[config.mk]
export PLATFORM = ihp-sg13g2
export DESIGN_NAME = pipe_stage_reg
export DESIGN_NICKNAME = d
export VERILOG_FILES = /design/src/rtl/pipe_stage_reg_pkg.sv /design/src/rtl/pipe_data_reg.sv /design/src/rtl/pipe_stage_reg.sv
export SDC_FILE = /design/constraint.sdc
export NUM_CORES = 1
export LEC_CHECK = 0
export BUFFER_PORTS_ARGS = -buffer_cell sg13g2_buf_2
export CORE_MARGIN = 20
export CORE_UTILIZATION = 45
export CTS_BUF_LIST = sg13g2_buf_4 sg13g2_buf_8 sg13g2_buf_16
export DETAILED_ROUTE_END_ITERATION = 8
export PLACE_DENSITY = 0.74
export SETUP_SLACK_MARGIN = 0.4
export SLEW_MARGIN = 20
export SYNTH_ARGS = -nofsm -noshare
export SYNTH_HDL_FRONTEND = slang
export SYNTH_SLANG_ARGS = --single-unit
export TNS_END_PERCENT = 50
[constraint.sdc]
create_clock -name clk -period 2.9 [get_ports clk]
set_clock_uncertainty 0.15 [all_clocks]
set_input_delay 0.145 -clock clk [delete_from_list [all_inputs] [get_ports clk]]
set_output_delay 0.145 -clock clk [all_outputs]
set_load 0.03 [all_outputs]
[src/rtl/pipe_stage_reg_pkg.sv]
// Shared pipeline-stage definitions: occupancy states and small decode helpers
// reused by every elastic stage in the processor pipeline.
package pipe_stage_reg_pkg;

  typedef enum logic [1:0] {
    ST_EMPTY = 2'd0,
    ST_ONE   = 2'd1,
    ST_FULL  = 2'd2
  } stage_state_e;

  localparam int unsigned STAGE_DEPTH = 2;
  localparam int unsigned SLOT_MAIN   = 0;
  localparam int unsigned SLOT_SKID   = 1;

  function automatic logic state_has_entry(input stage_state_e s);
    return (s != ST_EMPTY);
  endfunction

  function automatic logic state_has_room(input stage_state_e s);
    return (s != ST_FULL);
  endfunction

endpackage

[src/rtl/pipe_data_reg.sv]
// Payload register with synchronous active-high reset to a parametrised value
// and a load enable; reset wins over load.
module pipe_data_reg #(
  parameter int unsigned       WIDTH       = 32,
  parameter logic [WIDTH-1:0]  RESET_VALUE = '0
) (
  input  logic             clk,
  input  logic             i_srst,
  input  logic             i_load,
  input  logic [WIDTH-1:0] i_d,
  output logic [WIDTH-1:0] o_q
);

  logic [WIDTH-1:0] r_q;

  always_ff @(posedge clk) begin
    if (i_srst) begin
      r_q <= RESET_VALUE;
    end else if (i_load) begin
      r_q <= i_d;
    end
  end

  assign o_q = r_q;

endmodule

[src/rtl/pipe_stage_reg.sv]
// Two-entry skid pipeline stage: registered valid/ready handshake, flush to a
// bubble value, and a saturating count of downstream stall cycles.
module pipe_stage_reg
  import pipe_stage_reg_pkg::*;
#(
  parameter int unsigned       WIDTH       = 32,
  parameter logic [WIDTH-1:0]  RESET_VALUE = '0,
  parameter int unsigned       CNT_W       = 16
) (
  input  logic             clk,
  input  logic             reset,
  input  logic             flush,
  input  logic             in_valid,
  output logic             in_ready,
  input  logic [WIDTH-1:0] in_data,
  output logic             out_valid,
  input  logic             out_ready,
  output logic [WIDTH-1:0] out_data,
  output logic [CNT_W-1:0] stall_count
);

  localparam logic [CNT_W-1:0] CNT_MAX = '1;

  stage_state_e r_state;
  stage_state_e w_state_next;
  logic [CNT_W-1:0] r_stall_cnt;

  logic             w_accept;
  logic             w_deliver;
  logic             w_main_from_skid;
  logic             w_clear;
  logic             w_load [STAGE_DEPTH];
  logic [WIDTH-1:0] w_d    [STAGE_DEPTH];
  logic [WIDTH-1:0] w_q    [STAGE_DEPTH];

  // Handshake outputs come from state alone, so out_ready never reaches in_ready.
  assign in_ready  = state_has_room(r_state);
  assign out_valid = state_has_entry(r_state);
  assign w_accept  = in_valid & in_ready;
  assign w_deliver = out_valid & out_ready;
  assign w_clear   = reset | flush;

  always_comb begin
    w_state_next            = r_state;
    w_load[SLOT_MAIN]       = 1'b0;
    w_load[SLOT_SKID]       = 1'b0;
    w_main_from_skid        = 1'b0;
    unique case (r_state)
      ST_EMPTY: begin
        if (w_accept) begin
          w_load[SLOT_MAIN] = 1'b1;
          w_state_next      = ST_ONE;
        end
      end
      ST_ONE: begin
        if (w_accept && w_deliver) begin
          w_load[SLOT_MAIN] = 1'b1;
        end else if (w_accept) begin
          w_load[SLOT_SKID] = 1'b1;
          w_state_next      = ST_FULL;
        end else if (w_deliver) begin
          w_state_next      = ST_EMPTY;
        end
      end
      ST_FULL: begin
        if (w_deliver) begin
          w_load[SLOT_MAIN] = 1'b1;
          w_main_from_skid  = 1'b1;
          w_state_next      = ST_ONE;
        end
      end
      default: w_state_next = ST_EMPTY;
    endcase
  end

  always_ff @(posedge clk) begin
    if (w_clear) begin
      r_state <= ST_EMPTY;
    end else begin
      r_state <= w_state_next;
    end
  end

  assign w_d[SLOT_MAIN] = w_main_from_skid ? w_q[SLOT_SKID] : in_data;
  assign w_d[SLOT_SKID] = in_data;

  // Flush shares the storage reset path so both slots return to the bubble value.
  generate
    for (genvar gi = 0; gi < STAGE_DEPTH; gi++) begin : g_slot
      pipe_data_reg #(
        .WIDTH       (WIDTH),
        .RESET_VALUE (RESET_VALUE)
      ) u_slot (
        .clk    (clk),
        .i_srst (w_clear),
        .i_load (w_load[gi]),
        .i_d    (w_d[gi]),
        .o_q    (w_q[gi])
      );
    end
  endgenerate

  assign out_data = w_q[SLOT_MAIN];

  always_ff @(posedge clk) begin
    if (reset) begin
      r_stall_cnt <= '0;
    end else if (out_valid && !out_ready && (r_stall_cnt != CNT_MAX)) begin
      r_stall_cnt <= r_stall_cnt + 1'b1;
    end
  end

  assign stall_count = r_stall_cnt;

endmodule

==> flow_summary.yaml, run 1 <==
floorplanning:
  dieHeight_um: 168
  fp.dieArea_um2: 28100
  die_w_um: 168
  tap_cells: 0
  row_count: 33
  num_io_pins: 87
  initial_core_util: 0.461
  coreArea_um2: 15900
setup_path:
  critPathLaunchType: "register"
  crit_fanout: 8
  cp-end-kind: "register"
  arrival_ps: 2060
  worstPathRequired_ps: 3080
  critPathKind: "reg -> reg"
sta:
  rsz0062_at_grt: "false"
  drv_fanout: 1
  relSlewSlack: 0.814
  worstMarginPinSlew_ps: 467
  setup_viol: 0
  drv_slew: 0
  whs_ps: 81.2
  min_period_over_period: 0.647
  fmax_ghz: 0.533
  hold_viol_final: 0
  setup_tns_ps: 0
  period_needed_ps: 1880
power_and_ir_drop:
  power_density_nw_per_um2: 289
  seqPwrFrac: 0.526
  p_leak_uw: 0.409
  irDropWorstVdd_mv: 3.12
  p_sw_frac: 0.161
  p_sw_uw: 480
  power_frac_clock: 0.412
  pwr-share-comb: 0.062
  intPower_uw: 2500
grt:
  track_usage: 0.0744
  antenna_found_initial: 0
  grt-ovfl-total: 0
  grt_max_degree: 17
  grt_pass1_vias: 3804
  grt_pass1_wl_mm: 24.3
synthesis:
  synth_comb_area_leader: "simple AND/OR/NAND/NOR gates"
  synth_xor_area_frac: 0
  synth_cell_type_count: 23
  yosys.area_share.simple: 0.257
  syn_avg_cell_area_um2: 16.7
  synthMuxAreaShare: 0.0917
  synthTopCellsByCount: "dfrbpq_1 (82), nor2_1 (78), nand2_1 (75)"
  synth_area_leaders: "dfrbpq_1 (55%), mux2_1 (9.2%), nor2_1 (7.7%), nand2_1 (7.4%), a21oi_1 (5.2%)"
  syn_area_um2: 7320
  ys_warn_count: 1
  yosysMostFrequentCell: "dfrbpq_1"
  syn-instance-count: 439
  synth_top_cell_by_area: "dfrbpq_1"
  synth_compound_area_frac: 0.0669
  synth_flop_cell: "dfrbpq_1"
  ys_ff_latch: 82
  seq_area_frac_synth: 0.549
  netlist.area_leader.share: 0.549
outcome:
  violations: "fanout limit"
  status: "complete, but fails checks"
drt:
  via_per_inst: 5.22
  routed_wl_mm: 14.7
  route.detailed.drc: 0
  ant_nets: 0
  wl_per_cell_um: 21.3
  maxUsedRoutingLayer: "Metal4"
  metal2_length_mm: 8.48
  first_pass_iters: 4
  drt_iter0_markers: 138
  route.metal4.wl_um: 139
  route.vias.total: 3595
  metal3WireLength_mm: 6.09
finish:
  final_cell_area_um2: 10300
  final_layout_size_suffix_gt1_frac: 0.154
  final_nets: 714
  fill_cells: 828
  synthToLayoutAreaGrowth_pct: 40.9
  final_util: 0.650
  n_antenna_cell: 0
clock_network:
  clock_sinks: 82
  cts_buffer_depth: 2
  postCtsSetupBuffers: 0
  ctsResizeCount: 0
  htree_levels: 4
  cts_made_buffers: 17
  insertion_delay_ps: 450
  path_clk_slew_ps: 40
  cts_tree: "built"
  cts_root_buf: "buf_4"
  hold_buffers: 47
placement:
  io_buffers: 86
  place_congestion: 0.514
  hpwl_mm: 11.0
  post_dp_cell_area_um2: 8730
job:
  cap_violations: 0
min_path:
  hold_class: "in -> reg"
[path summary, 6_finish.rpt]
check,start,endpoint,slack [ps],depth (start not counted)
worst max register to register,r_state[0],g_slot[1].u_slot.o_q[3],1020,8
worst max-delay path,r_state[0],g_slot[1].u_slot.o_q[3],1020,8
worst min register to register,g_slot[1].u_slot.o_q[26],g_slot[1].u_slot.o_q[26],150,2
worst min-delay path,reset,stall_count[12],80,3
[worst max-delay path, cell delays in order (launching register included)]
cell	delay [ps]
dfrbpq_1	240
nand2b_1	130
nor2_1	180
buf_1	220
buf_1	160
buf_1	160
nand2_1	80
a21oi_1	70
dlygate4sd3_1	380
[flip-flops by register name, indices dropped and copies added, names as in the netlist]
register,flops
g_slot.u_slot.o_q,64
r_state,2
stall_count,16
[layout make-up]
class,count,area [µm²],share of cell area
repair buffers,168,1810,0.175
clock inverters,14,76.2,0.00739
clock buffers,17,740,0.0718
multi-input cells,319,3040,0.295
inverters,7,38.1,0.00369
flip-flops and latches,82,4020,0.390
tie cells,82,595,0.0577
[stage by stage]
step / cells / setup slack (ps) / power (µW)
4_1_cts: 689 / 1070 / 3000
3_3_place_gp: 611 / 1420 / 1730
2_1_floorplan: 520 / 1480 / 1670
5_1_grt: 689 / 864 / 3060
3_5_place_dp: 611 / 1370 / 1730
6_report: 689 / 1020 / 2980
[power groups by stage]
stage               sequential (µW)  clock, µW  combinational, µW
floorplan                      1600          0               74.7
global placement               1580          0                146
detailed placement             1580          0                148
CTS                            1570       1250                182
global route                   1570       1290                203
finish                         1570       1230                184
[layer usage]
metal / up-vias / GRT usage
Metal5: - / 0
Metal4: 0 / 0
Metal3: 35 / 0.109
Metal2: 1610 / 0.200
Metal1: 1950 / -
[cell usage in the layout, fill, tap and decap left out, types with 8 or more instances in the layout]
master and n:
nor2_1 78, buf_16 16, nor3_1 39, dfrbpq_1 82
mux2_1 37, a21oi_1 42, nand2_1 75, buf_2 88
dlygate4sd3_1 47, nor2b_1 9, buf_1 33, tiehi 82
inv_1 21, o21ai_1 8
[cells by family after synthesis]
logic type,Yosys count
mux,37
flops,82
buf+inv,37
other cells,1
compound gates,53
simple gates,229
Power figures use the tool's default switching activity.
==> inputs of run 2 (changes only) <==
Clock period 2.9 ns to 1.95 ns, I/O delays scaled along.
==> run 2 against run 1 <==
Compared with the run above:
- the run still ends with fanout limit unresolved
- utilization shrank 0.27 points
- global-route usage about the same
- combinational power up 49%
- first-iteration DRC count grew 3.6%
- via count unchanged
- worst setup slack got worse by 560 ps
- sequential power is 48% higher
- maximum frequency up 27%
- flip-flop and latch count unchanged
- cell count up 0.15%
- count of clock-buffer cells in the layout unchanged
==> flow_summary.yaml, run 2 (synthesized netlist as in run 1, its figures left out) <==
setup_path:
  critPathKind: "reg -> reg"
  worstPathRequired_ps: 2140
  crit_fanout: 7
  arrival_ps: 1670
  critPathLaunchType: "register"
  cp-end-kind: "register"
sta:
  relSlewSlack: 0.847
  setup_viol: 0
  rsz0062_at_grt: "true"
  period_needed_ps: 1480
  drv_slew: 0
  setup_tns_ps: 0
  whs_ps: 41.5
  fmax_ghz: 0.674
  hold_viol_final: 0
  drv_fanout: 1
  worstMarginPinSlew_ps: 383
  min_period_over_period: 0.761
power_and_ir_drop:
  p_sw_uw: 721
  pwr-share-comb: 0.062
  seqPwrFrac: 0.525
  p_sw_frac: 0.163
  p_leak_uw: 0.417
  intPower_uw: 3710
  power_frac_clock: 0.413
  power_density_nw_per_um2: 432
  irDropWorstVdd_mv: 13.0
finish:
  n_antenna_cell: 0
  largest_register_ffs: 64
  final_cell_area_um2: 10300
  most-common-layout-cells: "buf_2 (89), dfrbpq_1 (82), tiehi (82)"
  synthToLayoutAreaGrowth_pct: 40.3
  final_layout_size_suffix_gt1_frac: 0.157
  final_nets: 715
  layout_commonest_cell: "buf_2"
  final_util: 0.647
clock_network:
  cts_tree: "built"
  cts_made_buffers: 17
  clock_sinks: 82
  cts_buffer_depth: 2
  cts_root_buf: "buf_4"
  htree_levels: 4
  insertion_delay_ps: 460
  path_clk_slew_ps: 40
grt:
  antenna_found_initial: 0
  track_usage: 0.0740
  grt_pass1_vias: 3733
  grt_max_degree: 17
  grt_pass1_wl_mm: 23.8
  grt-ovfl-total: 0
drt:
  route.detailed.drc: 0
  wl_per_cell_um: 21.4
  metal3WireLength_mm: 5.88
  route.vias.total: 3595
  metal2_length_mm: 8.52
  ant_nets: 0
  drt_iter0_markers: 143
  first_pass_iters: 4
  route.metal4.wl_um: 355
  routed_wl_mm: 14.8
  maxUsedRoutingLayer: "Metal4"
  via_per_inst: 5.21
floorplanning:
  initial_core_util: 0.461
  die_w_um: 168
  fp.dieArea_um2: 28100
  num_io_pins: 87
  coreArea_um2: 15900
  row_count: 33
  dieHeight_um: 168
  tap_cells: 0
outcome:
  violations: "fanout limit"
  status: "complete, but fails checks"
placement:
  io_buffers: 86
  hpwl_mm: 11.0
  place_congestion: 0.525
  post_dp_cell_area_um2: 8760
job:
  cap_violations: 0
min_path:
  hold_class: "in -> reg"
[run 2: changes by cell type in the layout (fill, tap and decap cells not counted)]
cell           previous run  this run
dlygate4sd3_1            47        40
nor4_2                    1         2
nor4_1                    4         3
buf_1                    33        40
buf_2                    88        89
[run 2: final timing paths]
| path | startpoint | endpoint | slack, ps | cells past startpoint |
|---|---|---|---|---|
| max | stall_count[13] | stall_count[7] | 470 | 4 |
| min | in_data[13] | g_slot[1].u_slot.o_q[13] | 40 | 4 |
| max reg2reg | stall_count[13] | stall_count[7] | 470 | 4 |
| min reg2reg | g_slot[1].u_slot.o_q[15] | g_slot[1].u_slot.o_q[15] | 150 | 2 |
[run 2: area by class of cell]
class,instances,area (µm²)
fillers,796,5600
flip-flops and latches,82,4020
multi-input cells,319,3050
repair buffers,169,1750
clock buffers,17,740
tie cells,82,595
clock inverters,14,76.2
inverters,7,38.1
[run 2: routing by layer]
layer	track usage	vias to the layer above
Metal5	0	-
Metal2	0.203	1584
Metal1	-	1954
Metal4	0.00162	0
Metal3	0.104	57
[run 2: stage by stage]
stage | worst slack, ps | instances | power, µW
3_3_place_gp | 538 | 615 | 2570
6_report | 467 | 690 | 4440
4_1_cts | 468 | 686 | 4460
3_5_place_dp | 477 | 615 | 2580
2_1_floorplan | 530 | 520 | 2490
5_1_grt | 333 | 690 | 4570
[run 2: what timing repair did]
action                     in CTS  in global routing
setup buffers                   0                  4
hold buffers                   40                  0
gates resized for setup         0                  1
setup endpoints to repair       0                 17
hold endpoints to repair       82                  0
[run 2: power groups by stage]
stage          Combinational (µW)  Sequential [µW]  Clock (µW)
2_1_floorplan                 111             2380           0
3_3_place_gp                  220             2350           0
3_5_place_dp                  223             2350           0
4_1_cts                       271             2330        1860
5_1_grt                       303             2330        1940
6_report                      275             2330        1830
[run 2: worst max-delay path, stage by stage (launching register included)]
cell and delay [ps]:
dfrbpq_1 250, nand4_1 260, nor3_1 380, nand3b_1 160, mux2_1 170
